`src/rtl/uart_core_rx_if.sv`:
```
// Receiver-to-register-side handshake: enable in, completed character and status out.
// The register/FIFO logic is the master; the receive core is the slave.
interface uart_core_rx_if;
  logic       en;
  logic       busy;
  logic       ack;
  logic [7:0] data;
  logic       err_check;
  logic       err_frame;

  modport master (output en, input busy, ack, data, err_check, err_frame);
  modport slave  (input en, output busy, ack, data, err_check, err_frame);
endinterface

```
`src/rtl/uart_core_rx.sv`:
```
// UART receive core: 2-flop synchroniser, 8x oversampling tick generator and a frame FSM
// that majority-votes each bit and reports the character with a one-cycle ack.
module uart_core_rx #(
  parameter int CLK_FREQ       = 100,
  parameter int BAUD_DIV_WIDTH = 8
) (
  input  logic                      clk,
  input  logic                      rst,
  input  logic [BAUD_DIV_WIDTH-1:0] baud_div,
  input  logic [1:0]                data_type,
  input  logic [1:0]                stop_type,
  input  logic                      check_en,
  input  logic [1:0]                check_type,
  input  logic                      rx,
  uart_core_rx_if.slave             host
);
  localparam int CLK_DIV = CLK_FREQ / 10;
  localparam int CNT_W   = BAUD_DIV_WIDTH + $clog2(CLK_DIV) + 1;

  typedef enum logic [2:0] {
    S_IDLE, S_START, S_DATA, S_CHECK, S_STOP0, S_STOP1, S_WAITHI
  } state_t;

  state_t           state_r;
  logic             rx_meta_r, rx_s_r, rx_prev_r;
  logic [CNT_W-1:0] cnt_r;
  logic [2:0]       idx_r;
  logic [2:0]       bit_cnt_r;
  logic             vote3_r, vote4_r;
  logic [7:0]       buf_r;
  logic             chk_err_r;
  logic             busy_r, ack_r, err_check_r, err_frame_r;
  logic [7:0]       data_r;

  logic [CNT_W-1:0] period_s, first_cnt_s;
  logic             tick_s, maj_s, sample_s, last_bit_s, start_s;

  function automatic logic parity_bit(input logic [7:0] d, input logic [1:0] kind);
    logic p;
    case (kind)
      2'b00:   p = ~^d;
      2'b01:   p = ^d;
      2'b10:   p = 1'b1;
      default: p = 1'b0;
    endcase
    return p;
  endfunction

  assign host.busy      = busy_r;
  assign host.ack       = ack_r;
  assign host.data      = data_r;
  assign host.err_check = err_check_r;
  assign host.err_frame = err_frame_r;

  // Tick timing, bit vote and edge detection.
  always_comb begin
    period_s    = CNT_W'(CLK_DIV) * (CNT_W'(baud_div) + CNT_W'(1));
    // The detection cycle already counts as the first clock of the period.
    first_cnt_s = (period_s == CNT_W'(1)) ? '0 : CNT_W'(1);
    tick_s      = (cnt_r >= period_s - CNT_W'(1));
    maj_s       = (vote3_r & vote4_r) | (vote3_r & rx_s_r) | (vote4_r & rx_s_r);
    sample_s    = tick_s && (idx_r == 3'd5);
    last_bit_s  = (bit_cnt_r == (3'd7 - {1'b0, data_type}));
    start_s     = host.en && rx_prev_r && !rx_s_r;
  end

  // Two-flop synchroniser plus one delayed copy for falling-edge detection.
  always_ff @(posedge clk) begin
    if (rst) begin
      rx_meta_r <= 1'b1;
      rx_s_r    <= 1'b1;
      rx_prev_r <= 1'b1;
    end else begin
      rx_meta_r <= rx;
      rx_s_r    <= rx_meta_r;
      rx_prev_r <= rx_s_r;
    end
  end

  // Frame FSM with tick generator, bit sampling and registered outputs.
  always_ff @(posedge clk) begin
    if (rst) begin
      state_r     <= S_IDLE;
      cnt_r       <= '0;
      idx_r       <= 3'd0;
      bit_cnt_r   <= 3'd0;
      vote3_r     <= 1'b0;
      vote4_r     <= 1'b0;
      buf_r       <= 8'h00;
      chk_err_r   <= 1'b0;
      busy_r      <= 1'b0;
      ack_r       <= 1'b0;
      data_r      <= 8'h00;
      err_check_r <= 1'b0;
      err_frame_r <= 1'b0;
    end else begin
      ack_r <= 1'b0;
      if (state_r == S_IDLE) begin
        idx_r <= 3'd0;
        if (start_s) begin
          state_r   <= S_START;
          busy_r    <= 1'b1;
          cnt_r     <= first_cnt_s;
          bit_cnt_r <= 3'd0;
          buf_r     <= 8'h00;
          chk_err_r <= 1'b0;
        end else begin
          cnt_r <= '0;
        end
      end else if (!host.en) begin
        state_r <= S_IDLE;
        busy_r  <= 1'b0;
        cnt_r   <= '0;
      end else begin
        if (tick_s) begin
          cnt_r <= '0;
          idx_r <= idx_r + 3'd1;
          if (idx_r == 3'd3) vote3_r <= rx_s_r;
          if (idx_r == 3'd4) vote4_r <= rx_s_r;
        end else begin
          cnt_r <= cnt_r + CNT_W'(1);
        end
        case (state_r)
          S_START: begin
            if (sample_s && maj_s) begin
              state_r <= S_IDLE;
              busy_r  <= 1'b0;
            end else if (tick_s && (idx_r == 3'd7)) begin
              state_r <= S_DATA;
            end
          end
          S_DATA: begin
            if (sample_s) begin
              buf_r[bit_cnt_r] <= maj_s;
              if (last_bit_s) state_r <= check_en ? S_CHECK : S_STOP0;
              else            bit_cnt_r <= bit_cnt_r + 3'd1;
            end
          end
          S_CHECK: begin
            if (sample_s) begin
              chk_err_r <= (maj_s != parity_bit(buf_r, check_type));
              state_r   <= S_STOP0;
            end
          end
          S_STOP0: begin
            if (sample_s) begin
              if (!maj_s || (stop_type != 2'b10)) begin
                ack_r       <= 1'b1;
                data_r      <= buf_r;
                err_check_r <= chk_err_r;
                err_frame_r <= !maj_s;
                state_r     <= maj_s ? S_IDLE : S_WAITHI;
                busy_r      <= !maj_s;
              end else begin
                state_r <= S_STOP1;
              end
            end
          end
          S_STOP1: begin
            if (sample_s) begin
              ack_r       <= 1'b1;
              data_r      <= buf_r;
              err_check_r <= chk_err_r;
              err_frame_r <= !maj_s;
              state_r     <= maj_s ? S_IDLE : S_WAITHI;
              busy_r      <= !maj_s;
            end
          end
          // A break or stuck-low line must go high before another start is accepted.
          S_WAITHI: begin
            if (rx_s_r) begin
              state_r <= S_IDLE;
              busy_r  <= 1'b0;
            end
          end
          default: begin
            state_r <= S_IDLE;
            busy_r  <= 1'b0;
          end
        endcase
      end
    end
  end
endmodule

```
`src/flat_wrapper.sv`:
```
// flat-port wrapper written by rule: the top's interface ports become plain ports
module uart_core_rx_flat 
#(
  parameter int CLK_FREQ       = 100,
  parameter int BAUD_DIV_WIDTH = 8
)
  (clk, rst, baud_div, data_type, stop_type, check_en, check_type, rx, host_en, host_busy, host_ack, host_data, host_err_check, host_err_frame);
  uart_core_rx_if host_i ();
  input  logic clk;
  input  logic rst;
  input  logic [BAUD_DIV_WIDTH-1:0] baud_div;
  input  logic [1:0] data_type;
  input  logic [1:0] stop_type;
  input  logic check_en;
  input  logic [1:0] check_type;
  input  logic rx;
  input wire logic [$bits(host_i.en)-1:0] host_en;
  output wire logic [$bits(host_i.busy)-1:0] host_busy;
  output wire logic [$bits(host_i.ack)-1:0] host_ack;
  output wire logic [$bits(host_i.data)-1:0] host_data;
  output wire logic [$bits(host_i.err_check)-1:0] host_err_check;
  output wire logic [$bits(host_i.err_frame)-1:0] host_err_frame;
  assign host_i.en = host_en;
  assign host_busy = host_i.busy;
  assign host_ack = host_i.ack;
  assign host_data = host_i.data;
  assign host_err_check = host_i.err_check;
  assign host_err_frame = host_i.err_frame;
  uart_core_rx #(.CLK_FREQ(CLK_FREQ), .BAUD_DIV_WIDTH(BAUD_DIV_WIDTH)) u_core (.clk(clk), .rst(rst), .baud_div(baud_div), .data_type(data_type), .stop_type(stop_type), .check_en(check_en), .check_type(check_type), .rx(rx), .host(host_i));
endmodule
```
`config.mk`:
```
export PLATFORM = ihp-sg13g2
export DESIGN_NAME = uart_core_rx_flat
export DESIGN_NICKNAME = d
export VERILOG_FILES = /design/src/rtl/uart_core_rx_if.sv /design/src/rtl/uart_core_rx.sv /design/src/flat_wrapper.sv
export SDC_FILE = /design/constraint.sdc
export NUM_CORES = 1
export LEC_CHECK = 0
export BUFFER_PORTS_ARGS = -buffer_cell sg13g2_buf_2
export CORE_MARGIN = 20
export CORE_UTILIZATION = 50
export CTS_BUF_LIST = sg13g2_buf_8
export DETAILED_ROUTE_END_ITERATION = 16
export PLACE_DENSITY_LB_ADDON = 0.3
export SYNTH_ARGS = -nofsm -noshare
export SYNTH_HDL_FRONTEND = slang
export SYNTH_SLANG_ARGS = --single-unit
export TNS_END_PERCENT = 10
```
`constraint.sdc`:
```
create_clock -name clk -period 2.2 [get_ports clk]
set_input_delay 0.33 -clock clk [delete_from_list [all_inputs] [get_ports clk]]
set_output_delay 0.33 -clock clk [all_outputs]
set_load 0.05 [all_outputs]
```
After elaboration in Yosys (flattened, before gate mapping). Index checks and enable logic that the tools add are counted.

Register bits: 48. Output and inout port bits: 12.

$add $sub $neg: 6. $mul: 1. Magnitude comparators: 3. Equal/unequal tests: 30. Muxes and demuxes: 66. Bitwise logic cells: 7. Reductions and logical operators: 30.

Operators with widths (count): $mux W8 (8); $mux W3 (20); $mux W13 (3); $ne A4 B2 Y1 const B (8); $mux W1 (26); $eq A3 B3 Y1 const B (6); $pmux W3 S6 (1); $pmux W8 S2 (1); $reduce_and A4 Y1 (4); $add A13 B1 Y13 const B (1); $ge A13 B13 Y1 (1); $mul A3 B13 Y12 const A (1); $sub A13 B1 Y13 const B (1); $reduce_bool A2 Y1 (5); $add A8 B1 Y9 const B (1); $eq A3 B2 Y1 const B (3); $bwmux W8 (1); $ne A2 B1 Y1 const B (4); $reduce_and A8 Y1 (1); $reduce_xnor A8 Y1 (1); $reduce_xor A8 Y1 (1); $reduce_and A7 Y1 (1); $add A3 B1 Y3 const B (2); $logic_and A1 B1 Y1 (6); other kinds (27) (36).

Depth between registers and ports, before layout. Gate-level depths: netlist of run 1.

Word-level depth: 15. Mapped depth: 14. Gate-level depth less buffers: 10.

Least setup slack after synthesis of run 1. OpenSTA, ideal clock, no wires.

Path type: input to register. From: in baud_div[1]. To: reg u_core.data_r[0], in the netlist u_core.host.data[0]. Data arrival time: 1892 ps. Data required time: 2076 ps. Setup slack: 184 ps. Stages: 14. Path through: buf_8 > buf_16 > a21o_1 > a221oi_1 > a21o_1 > nand3_1 > a221oi_1 > a221oi_1 > or4_1 > buf_4 > nand2b_2 > buf_8 > mux2_1 > nor2b_1.

Longest elaborated chain between the ends: 7. Elaborated cells on any way between the ends: 8. Those cells by class: add/sub (2); mul (1); order compare (1); eq/ne (2); reduce/logical (2).

Ends and longest elaborated chain: start: declaration (line flat_wrapper.sv:11) `input logic [BAUD_DIV_WIDTH-1:0] baud_div;`; $add A8 B1 Y9 (*) (line uart_core_rx.sv:57) `period_s = CNT_W'(CLK_DIV) * (CNT_W'(baud_div) + CNT_W'(1));`; $mul A3 B13 Y12 (*) (line uart_core_rx.sv:57); $sub A13 B1 Y13 (*) (line uart_core_rx.sv:60) `tick_s = (cnt_r >= period_s - CNT_W'(1));`; $ge A13 B13 Y1 (*) (line uart_core_rx.sv:60); $logic_and A1 B1 Y1 (*) (line uart_core_rx.sv:62) `sample_s = tick_s && (idx_r == 3'd5);`; $ne A2 B1 Y1 (no source line); $reduce_and A6 Y1 (no source line) (*); end signal: assignment (line uart_core_rx.sv:149) `data_r <= buf_r;`; end signal: assignment (line uart_core_rx.sv:162) `data_r <= buf_r;`; end: declaration (line uart_core_rx.sv:33) `logic [7:0] data_r;`.

Mark *: on every way between the ends. The rest lies on a longest branch, timed or not. A chain may end at the register's enable or synchronous reset.

Final worst setup path of run 1.
From: in baud_div[4]. To: reg u_core.data_r[2], in the netlist u_core.host.data[2].

The elaborated chain is that of the path after synthesis.

==> key figures, run 1 <==
Global route
  • First-pass GRT wire length: 18.4 mm
  • Largest net degree at the start of global routing: 9
  • Total Routing Usage GR: 0.0653
  • Vias in the first global route: 3213
  • Initial antenna violation count: 0
  • Overflow after GRT: 0

Floorplanning
  • Die width: 154 um
  • Die area: 23800 um2
  • Die Ht: 154 um
  • I/O Pins: 31
  • Initial core utilization: 0.522
  • Well tap count: 0
  • Cell Rows: 29
  • Core area: between 10000 and 15000 um2

Detailed routing
  • Detail Route Antenna Nets: 0
  • WL Metal2: 5.91 mm
  • Max layer used: Metal4
  • Routed len/inst: 20.1 um
  • Residual DRC count: 0
  • Drt first pass iters: 4
  • DRT iter0 DRCs: 243
  • Total number of vias: around 3100
  • Metal3 routed WL: approximately 4.6 mm
  • WL Metal4: 336 um
  • WL final: 10.9 mm
  • Via/cell ratio: 5.71

Finish
  • Post-route insts no fill: 543
  • Number of diodes: 0
  • Share of layout cells above drive strength 1: 0.110
  • Design area: 7280 um2
  • Layout Nets: 564
  • Most frequent cells in the layout: dfrbpq_1, tiehi, nor2_1
  • Area Overhead vs Synth: 11.8%

CTS
  • Clock buffer count from CTS: 9
  • CTS Root Cell: buf_8
  • Clock slew at reported path FFs: 0.03 ns
  • Hold-fix buffers, CTS: 0
  • Worst skew pair latency: 0.17 ns
  • CTS tree: done
  • H-tree Lvls: 3
  • Clock buffer depth: 2
  • CTS sink count: between 40 and 50

Synthesis
  • Number of synthesized register bits: 48
  • Mapped Area: roughly 6500 um2
  • Netlist cell types: 41
  • Warnings from Yosys: 1
  • Ys flop type: dfrbpq_1
  • Post-Synthesis Cells: 441
  • Syn Area/Cell: roughly 15 um2
  • Seq/Total Area, Yosys: 0.361

Setup path
  • Worst Setup End Kind: register
  • CP Class: in -> reg
  • CP Max Fanout: 7
  • Required time at the worst-slack endpoint: 2.24 ns
  • Crit start category: input pin
  • Critical Path AT: between 2 and 2.5 ns

Placed design
  • I/O Buffers: 30
  • Placed cell area: 7050 um2
  • Placed Cells: ~530
  • Post-DP HPWL: 8.61 mm
  • RePlAce Congestion: between 0.4 and 0.5

STA
  • Rel. slew slack: 0.892
  • Tmin final: slightly above 2 ns
  • Max-fanout violation count: 0
  • RSZ-0062 raised after global routing: false
  • Clock skew: 0.00615 ns
  • Hold slack: 0.282 ns
  • Setup tns final: 0 ns
  • Worst-margin pin slew: 0.271 ns
  • Slew Limit Fails: 0
  • Tcrit/Tclk final: 0.941
  • Hold Vio Cnt, Final: 0
  • Max Clk Rate: about 480 MHz
  • Final setup vio count: 0

Power and ir drop
  • VDD IR max: 2.76 mV
  • Pwr Density: 283 nW/um2
  • Overall Power: ~2000 uW
  • Lkg Pwr: 0.344 uW

Hold path
  • Min-Delay Path Class: reg -> reg

Run status
  • Status: completed

Flow run
  • Max-Cap Viols: 0
-- where the power goes --
part | internal (uW) | switching [uW]
clock network | 301 | 212
logic | 138 | 188
registers | 1200 | 17.0
total | 1640 | 417
-- through the flow --
stage,setup WS (ns),util
2_1_floorplan,0.184,-
3_3_place_gp,-0.0163,0.565
3_5_place_dp,-0.0645,0.565
4_1_cts,0.120,0.582
5_1_grt,0.0169,0.584
6_report,0.129,0.584
-- kinds of logic (layout without fill, tap and decap cells) --
group / count (synthesis) / in the layout / synth area share
buf+inv: 57 / 112 / 0.0994
simple gates: 177 / 177 / 0.247
compound gates: 108 / 108 / 0.172
xor+xnor: 32 / 32 / 0.0713
flops: 48 / 48 / 0.361
other cells: 2 / 49 / 0.00223
mux: 17 / 17 / 0.0473
-- routing by layer --
metal   vias to the layer above  track usage
Metal5                        -            0
Metal4                        0     0.000581
Metal3                       74       0.0982
Metal2                     1324        0.171
Metal1                     1705            -
-- flip-flops by register name, indices dropped and copies added, names as in the netlist, 3 cells and up --
name	count
u_core.cnt_r	13
u_core.host.data	8
u_core.buf_r	8
u_core.bit_cnt_r	3
u_core.idx_r	3
u_core.state_r	3
-- cell type report --
| type | count | area (um2) |
|---|---|---|
| clock buffers | 9 | 212 |
| fillers | 746 | 5190 |
| inverters | 24 | 132 |
| multi-input cells | 334 | 3510 |
| flip-flops and latches | 48 | 2350 |
| tie cells | 49 | 356 |
| repair buffers | 79 | 720 |
-- path summary, 6_finish.rpt --
path                                            end             start  slack [ns]  depth (start not counted)
worst min-delay path                  u_core.rx_s_r  u_core.rx_meta_r        0.28                          1
worst min register to register        u_core.rx_s_r  u_core.rx_meta_r        0.28                          1
worst max-delay path            u_core.host.data[2]       baud_div[4]        0.13                         13
worst max register to register  u_core.host.data[2]   u_core.cnt_r[0]        0.33                         11
-- critical path: stages --
cell and delay [ns]:
buf_2 0.10, buf_1 0.12, a21o_1 0.14, nand2_1 0.06
a21oi_1 0.09, nand3b_1 0.13, a221oi_1 0.16, a221oi_1 0.14
or4_1 0.30, nand2b_2 0.20, buf_8 0.12, mux2_1 0.13
nor2b_1 0.10
-- what timing repair did --
| item | in CTS | in global routing |
|---|---|---|
| resized for setup | 0 | 3 |
| setup buffers | 0 | 2 |
| endpoints found under the setup margin | 0 | 22 |
-- synth_stat cells, types with 2 or more instances --
library cell	count	area, um2
a21o_1	19	241
a21oi_1	35	318
a221oi_1	10	145
a22oi_1	6	65.1
and2_1	6	54.4
and3_1	4	50.8
buf_1	11	79.8
buf_16	2	90.7
buf_2	5	45.4
buf_4	6	87.1
buf_8	9	212
dfrbpq_1	48	2350
inv_1	23	125
mux2_1	17	308
nand2_1	22	160
nand2b_1	17	154
nand3_1	15	136
nand3b_1	2	25.4
nand4_1	11	120
nor2_1	41	298
nor2b_1	21	191
nor3_1	9	81.6
nor4_1	3	32.7
o21ai_1	37	336
or2_1	10	90.7
or3_1	5	63.5
or4_1	3	43.5
xnor2_1	19	276
xor2_1	13	189
Power figures use the tool's default switching activity.
==> run 2: changes to the inputs <==
--- a/config.mk
+++ b/config.mk
@@ -5,7 +5,7 @@
 export SDC_FILE = /design/constraint.sdc
 export NUM_CORES = 1
 export LEC_CHECK = 0
-export BUFFER_PORTS_ARGS = -buffer_cell sg13g2_buf_2
+export BUFFER_PORTS_ARGS = -buffer_cell sg13g2_buf_4
 export CORE_MARGIN = 20
 export CORE_UTILIZATION = 50
 export CTS_BUF_LIST = sg13g2_buf_8
==> constraint.sdc (replaced) <==
create_clock -name clk -period 2.2 [get_ports clk]
set_input_delay 0.44 -clock clk [delete_from_list [all_inputs] [get_ports clk]]
set_output_delay 0.44 -clock clk [all_outputs]
set_load 0.05 [all_outputs]
==> run 2 against run 1 <==
Compared with the run above:
- first-iteration DRC count fell by 12%
- total power increased by 2.1%
- via count increased by 6.2%
- worst hold slack better by 0.0058 ns
- sequential cell count unchanged
- wire length grew 3.3%
- core utilization rose by 5.3 points
- count of clock-buffer cells in the layout is the same
- non-clock buffer count up 25
- sequential power about the same
==> key figures, run 2 (synthesis results as in run 1) <==
Run status
  • Status: completed

STA
  • Setup ws final: 0.0254 ns (-0.104 ns)
  • Max Clk Rate: 460 MHz (-4.8%)
  • Tcrit/Tclk final: 0.988 (+0.0472)
  • Worst-margin pin slew: 0.254 ns (-0.0171 ns)
  • Rel. slew slack: 0.899 (+0.00683)
  • Final setup vio count: 0 (unchanged)
  • Clock skew: 0.00627 ns (+0.000122 ns)
  • Tmin final: 2.17 ns (+0.104 ns)
  • Slew Limit Fails: 0 (unchanged)
  • Hold Vio Cnt, Final: 0 (unchanged)
  • Max-fanout violation count: 0 (unchanged)
  • RSZ-0062 raised after global routing: true
  • Setup tns final: 0 ns (unchanged)

Hold path
  • Min-Delay Path Class: reg -> reg

Finish
  • Register cell area after layout: 2350 um2 (unchanged)
  • Number of fill cells: 638 (-14%)
  • Number of diodes: 0 (unchanged)
  • Most common cell after layout, fill and taps aside: buf_1
  • Most frequent cells in the layout: buf_1, dfrbpq_1, tiehi
  • Area of the multi-input gates: 3520 um2 (+0.31%)
  • Number of flip-flops under the largest register name: 13 (unchanged)
  • Area Overhead vs Synth: 21.9%
  • Largest reg by FF count: u_core.cnt_r
  • Layout Nets: 589 (+4.4%)
  • Share of layout cells above drive strength 1: 0.132 (+0.0215)

Floorplanning
  • I/O Pins: 31 (unchanged)
  • Core area: 12500 um2 (unchanged)
  • Die Ht: 154 um (unchanged)
  • Well tap count: 0 (unchanged)
  • Die width: 154 um (unchanged)
  • Die area: 23800 um2 (unchanged)
  • Initial core utilization: 0.522 (unchanged)
  • Cell Rows: 29 (unchanged)

Detailed routing
  • Residual DRC count: 0 (unchanged)
  • Detail Route Antenna Nets: 0 (unchanged)
  • Routed len/inst: 19.8 um (-1.2%)
  • DRT iter0 DRCs: 213 (-12%)
  • Drt first pass iters: 4 (unchanged)
  • Total number of vias: 3296 (+6.2%)
  • WL final: 11.3 mm (+3.3%)
  • Via/cell ratio: 5.80 (+1.5%)

Power and ir drop
  • VDD IR max: 3.75 mV (+36%)
  • Overall Power: 2100 uW (+2.1%)
  • Lkg Pwr: 0.333 uW (-3.3%)
  • Pwr Density: 265 nW/um2 (-6.4%)

Placed design
  • Post-DP HPWL: 8.76 mm (+1.7%)
  • I/O Buffers: 30 (unchanged)
  • Dpl ws: -0.184 ns (-0.119 ns)
  • RePlAce Congestion: 0.485 (+1.1%)

CTS
  • CTS sink count: 48 (unchanged)
  • Clock buffer depth: 2 (unchanged)
  • Clock buffer count from CTS: 9 (unchanged)
  • H-tree Lvls: 3 (unchanged)
  • CTS Root Cell: buf_8
  • Worst skew pair latency: 0.17 ns (about the same)
  • CTS tree: done
  • Clock slew at reported path FFs: 0.03 ns (about the same)

Global route
  • First-pass GRT wire length: 18.4 mm (about the same)
  • Largest net degree at the start of global routing: 9 (unchanged)
  • Overflow after GRT: 0 (unchanged)
  • Vias in the first global route: 3212 (-0.031%)
  • Initial antenna violation count: 0 (unchanged)
  • Total Routing Usage GR: 0.0651 (-0.000168)

Setup path
  • Worst Setup End Kind: register
  • CP Max Fanout: 8 (+1)
  • Top cell by count, worst path: a221oi_1
  • Required time at the worst-slack endpoint: 2.25 ns (about the same)
  • Slowest CP cell: or4_1
  • Critical Path AT: 2.23 ns (+0.12 ns)
  • Crit-path cells: buf_16 > buf_1 > and2_1 > a221oi_1 > a21o_1 > nand3_1 > a221oi_1 > a221oi_1 > or4_1 > buf_1 > a221oi_1 > mux2_1 > nor2b_1
  • CP Class: in -> reg
  • CP peak stage delay: 0.33 ns (+0.03 ns)
  • Crit start category: input pin

Flow run
  • Max-Cap Viols: 0 (unchanged)
==> run 2: cell count changes in the layout (fill, tap and decap cells not counted), sizes merged <==
cell,before,now
buf,88,113
==> run 2: path summary, 6_finish.rpt <==
| check | start | endpoint | slack (ns) | depth (start not counted) |
|---|---|---|---|---|
| worst max-delay path | baud_div[4] | u_core.host.busy | 0.03 | 13 |
| worst min-delay path | u_core.rx_meta_r | u_core.rx_s_r | 0.29 | 1 |
| worst max register to register | u_core.cnt_r[0] | u_core.host.busy | 0.27 | 12 |
| worst min register to register | u_core.rx_meta_r | u_core.rx_s_r | 0.29 | 1 |
==> run 2: final cells by class <==
cell class,instances,share of cell area
flip-flops and latches,48,0.296
tie cells,49,0.0448
multi-input cells,334,0.444
clock buffers,9,0.0267
repair buffers,104,0.171
inverters,24,0.0174
==> run 2: where the power goes <==
group	switching, uW	internal, uW	total (uW)
registers	17.2	1200	1220
logic	194	178	372
clock network	208	301	509
total	419	1680	2100
==> run 2: through the flow <==
stage | util | hold WS [ns] | area, um2 | instances
3_3_place_gp | 0.590 | 0.271 | 7360 | 549
3_5_place_dp | 0.590 | 0.280 | 7360 | 549
5_1_grt | 0.637 | 0.307 | 7940 | 568
2_1_floorplan | - | 0.266 | 6860 | 488
4_1_cts | 0.608 | 0.291 | 7580 | 559
6_report | 0.637 | 0.288 | 7940 | 568
==> run 2: what timing repair did <==
item	in CTS	in global routing
resized for setup	0	31
hold buffers	0	0
setup endpoints to repair	1	22
setup buffers	1	9
hold endpoints to repair	0	0
pin swaps	1	27
==> run 2: metal layers <==
metal | GRT usage | vias up | wire length (um)
Metal1 | - | 1753 | -
Metal2 | 0.172 | 1454 | 5860
Metal3 | 0.0978 | 85 | 4880
Metal4 | 0 | 4 | 491
Metal5 | 0 | - | 27
==> run 2: worst max-delay path: cells and delay by family <==
family | cells | cell delay (ns)
and+or+nand+nor | 4 | 0.58
muxes | 1 | 0.21
buffers and inverters | 3 | 0.25
AOI/OAI and AO/OA | 5 | 0.73
==> run 3: changes to the inputs <==
--- a/config.mk
+++ b/config.mk
@@ -5,6 +5,7 @@
 export SDC_FILE = /design/constraint.sdc
 export NUM_CORES = 1
 export LEC_CHECK = 0
+export ABC_AREA = 1
 export BUFFER_PORTS_ARGS = -buffer_cell sg13g2_buf_4
 export CORE_MARGIN = 20
 export CORE_UTILIZATION = 50
==> run 3 against run 2 <==
Compared with the run above:
- the flow now finishes with violations (setup timing)
- first-iteration DRC count shrank 16%
- via count shrank 2.5%
- wire length down 3.6%
- non-clock buffer count up 6
- clock power increased by 1%
- worst hold slack lost 0.017 ns
- fmax decreased by 14%
- largest power group unchanged
==> key figures, run 3 <==
Setup path
  • CP peak stage delay: 0.12 ns (-0.21 ns)
  • Top cell by count, worst path: nand2_2
  • Worst r2r src: u_core.cnt_r[0]
  • Crit start category: input pin
  • Slowest CP cell: nor3_2
  • Required time at the worst-slack endpoint: 2.24 ns (about the same)
  • CP Class: in -> reg
  • Worst Setup End Kind: register
  • Critical Path AT: 2.56 ns (+0.33 ns)
  • R2R Setup Slk: 0.11 ns (-0.16 ns)
  • Reg2reg path depth: 25 (+13)
  • Reg2reg end: u_core.buf_r[3]
  • CP Max Fanout: 8 (unchanged)

Detailed routing
  • Detail Route Antenna Nets: 0 (unchanged)
  • DRT iter0 DRCs: 178 (-16%)
  • Total number of vias: 3215 (-2.5%)
  • Via/cell ratio: 5.27 (-9.2%)
  • Routed len/inst: 17.8 um (-10%)
  • Drt first pass iters: 4 (unchanged)
  • WL final: 10.9 mm (-3.6%)
  • Residual DRC count: 0 (unchanged)

Flow run
  • Max-Cap Viols: 0 (unchanged)

Synthesis
  • Netlist cell types: 32 (-22%)
  • Warnings from Yosys: 1 (unchanged)
  • Largest area contributor in the synthesized netlist: dfrbpq_1
  • Leading cell type by number of instances after synthesis: nand2_1
  • Seq/Total Area, Yosys: 0.401 (+0.0400)
  • Post-synth top cells: nand2_1, inv_1, nor2_1, dfrbpq_1, a21oi_1
  • Syn Area/Cell: 12.8 um2 (-14%)
  • Post-synth top area share: 0.401 (+0.0400)
  • Ys flop type: dfrbpq_1
  • Mapped Area: 5870 um2 (-10%)
  • Largest cells by area after synthesis: dfrbpq_1, nand2_1, nor2_1, a21oi_1, inv_1
  • Number of synthesized register bits: 48 (unchanged)
  • Post-Synthesis Cells: 460 (+4.3%)

Placed design
  • Placed Cells: 585 (+6.6%)
  • RePlAce Congestion: 0.482 (-0.66%)
  • Placed cell area: 7000 um2 (-4.9%)
  • I/O Buffers: 30 (unchanged)
  • Post-DP HPWL: 8.42 mm (-3.9%)

STA
  • Worst-margin pin slew: 0.298 ns (+0.0440 ns)
  • Hold Vio Cnt, Final: 0 (unchanged)
  • Clock skew: 0.00474 ns (-0.00154 ns)
  • Rel. slew slack: 0.881 (-0.0175)
  • Setup ws final: -0.321 ns (-0.346 ns)
  • Slew Limit Fails: 0 (unchanged)
  • Tmin final: 2.52 ns (+0.346 ns)
  • Setup tns final: -7.30 ns (-7.30 ns)
  • Max-fanout violation count: 0 (unchanged)
  • Max Clk Rate: 397 MHz (-14%)
  • Hold slack: 0.271 ns (-0.0168 ns)
  • Final setup vio count: 44 (+44)
  • Tcrit/Tclk final: 1.15 (+0.157)
  • RSZ-0062 raised after global routing: true

Floorplanning
  • Well tap count: 0 (unchanged)
  • Core area: 11000 um2 (-12%)
  • Cell Rows: 27 (-6.9%)
  • I/O Pins: 31 (unchanged)
  • Die width: 148 um (-3.8%)
  • Initial core utilization: 0.532 (+0.00970)
  • Die area: 22000 um2 (-7.4%)
  • Die Ht: 148 um (-3.8%)

Power and ir drop
  • Lkg Pwr: 0.256 uW (-23%)
  • Pwr Density: 308 nW/um2 (+16%)
  • VDD IR max: 6.47 mV (+72%)

CTS
  • CTS Root Cell: buf_8
  • Worst skew pair latency: 0.17 ns (about the same)
  • Clock buffer depth: 2 (unchanged)
  • Hold-fix buffers, CTS: 0 (unchanged)
  • H-tree Lvls: 3 (unchanged)
  • CTS sink count: 48 (unchanged)
  • Clock slew at reported path FFs: 0.03 ns (about the same)
  • Clock buffer count from CTS: 9 (unchanged)
  • CTS tree: done

Hold path
  • Worst Hold Path EP: u_core.rx_s_r
  • Number of cells on the worst hold path: 1 (unchanged)
  • Min-Delay Path Class: reg -> reg
  • Hold path startpoint: u_core.rx_meta_r

Finish
  • Area Overhead vs Synth: 29.9%
  • Number of diodes: 0 (unchanged)
  • Design area: 7620 um2 (-4.0%)
  • Number of flip-flops under the largest register name: 13 (unchanged)
  • Largest reg by FF count: u_core.cnt_r
  • Layout Nets: 631 (+7.1%)
  • Most frequent cells in the layout: buf_1, nand2_1, inv_1
  • Most common cell after layout, fill and taps aside: buf_1
  • Share of layout cells above drive strength 1: 0.234 (+0.102)
  • Post-route insts no fill: 610 (+7.4%)

Global route
  • First-pass GRT wire length: 18.4 mm (about the same)
  • Vias in the first global route: 3279 (+2.1%)
  • Overflow after GRT: 0 (unchanged)
  • Largest net degree at the start of global routing: 9 (unchanged)
  • Initial antenna violation count: 0 (unchanged)
  • Total Routing Usage GR: 0.0707 (+0.00556)

Run status
  • Status: complete, but fails checks
  • Failing checks: setup timing
[run 3: changes by cell type in the layout (fill, tap and decap cells not counted), sizes merged, moves of 11 or more]
cell,before,now
or2,11,0
a21o,19,1
mux2,17,0
nand3,15,33
nand2,23,106
inv,24,58
nor2b,21,8
nor3,10,26
[run 3: logic make-up (layout without fill, tap and decap cells)]
kind of cell	after synthesis	in the layout	synth area share
and+or+nand+nor	244	244	0.354
AOI/OAI and AO/OA	77	77	0.124
buffers and inverters	74	177	0.0820
DFF	48	48	0.401
xor gates and xnor gates	15	15	0.0371
other	2	49	0.00247
[run 3: what timing repair did]
action,4_1_cts,5_1_grt
hold endpoints to repair,0,0
gates resized for setup,36,22
setup endpoints to repair,43,44
setup buffers,9,7
pin swaps,19,18
[run 3: final cells by class]
cell class / instances / area, um2
Fill cell: 562 / 3400
Multi-Input combinational cell: 336 / 3250
Sequential cell: 48 / 2350
Timing Repair Buffer: 110 / 1120
Tie cell: 49 / 356
Inverter: 58 / 332
Clock buffer: 9 / 212
[run 3: how the worst max path moves through the flow]
stage / start / end / slack (ns)
global route: baud_div[1] / u_core.buf_r[5] / -0.53
CTS: baud_div[1] / u_core.buf_r[4] / -0.30
detailed placement: baud_div[0] / u_core.buf_r[3] / -0.51
floorplan: baud_div[0] / u_core.bit_cnt_r[0] / -0.23
finish: baud_div[2] / u_core.buf_r[3] / -0.32
global placement: baud_div[0] / u_core.state_r[1] / -0.37
[run 3: critical path, delay by kind of cell]
kind | cells | cell delay [ns]
buffers and inverters | 6 | 0.42
AO/OA/AOI/OAI | 3 | 0.20
AND/OR/NAND/NOR | 19 | 1.49
[run 3: where the power goes]
part / switching (uW) / internal (uW) / total (uW)
registers: 29.6 / 1240 / 1270
clock network: 213 / 301 / 514
logic: 332 / 226 / 558
total: 575 / 1770 / 2340
[run 3: routing by layer]
layer,GRT usage,vias up,routed length (um)
Metal5,0,-,5
Metal2,0.188,1373,6040
Metal1,-,1759,-
Metal3,0.105,81,4460
Metal4,0,2,354
[run 3: stage by stage]
stage | utilization | setup WS (ns) | total power (uW)
CTS | 0.679 | -0.303 | 2330
finish | 0.691 | -0.321 | 2340
global placement | 0.635 | -0.372 | 1760
global route | 0.691 | -0.527 | 2450
floorplan | - | -0.228 | 1650
detailed placement | 0.635 | -0.513 | 1780
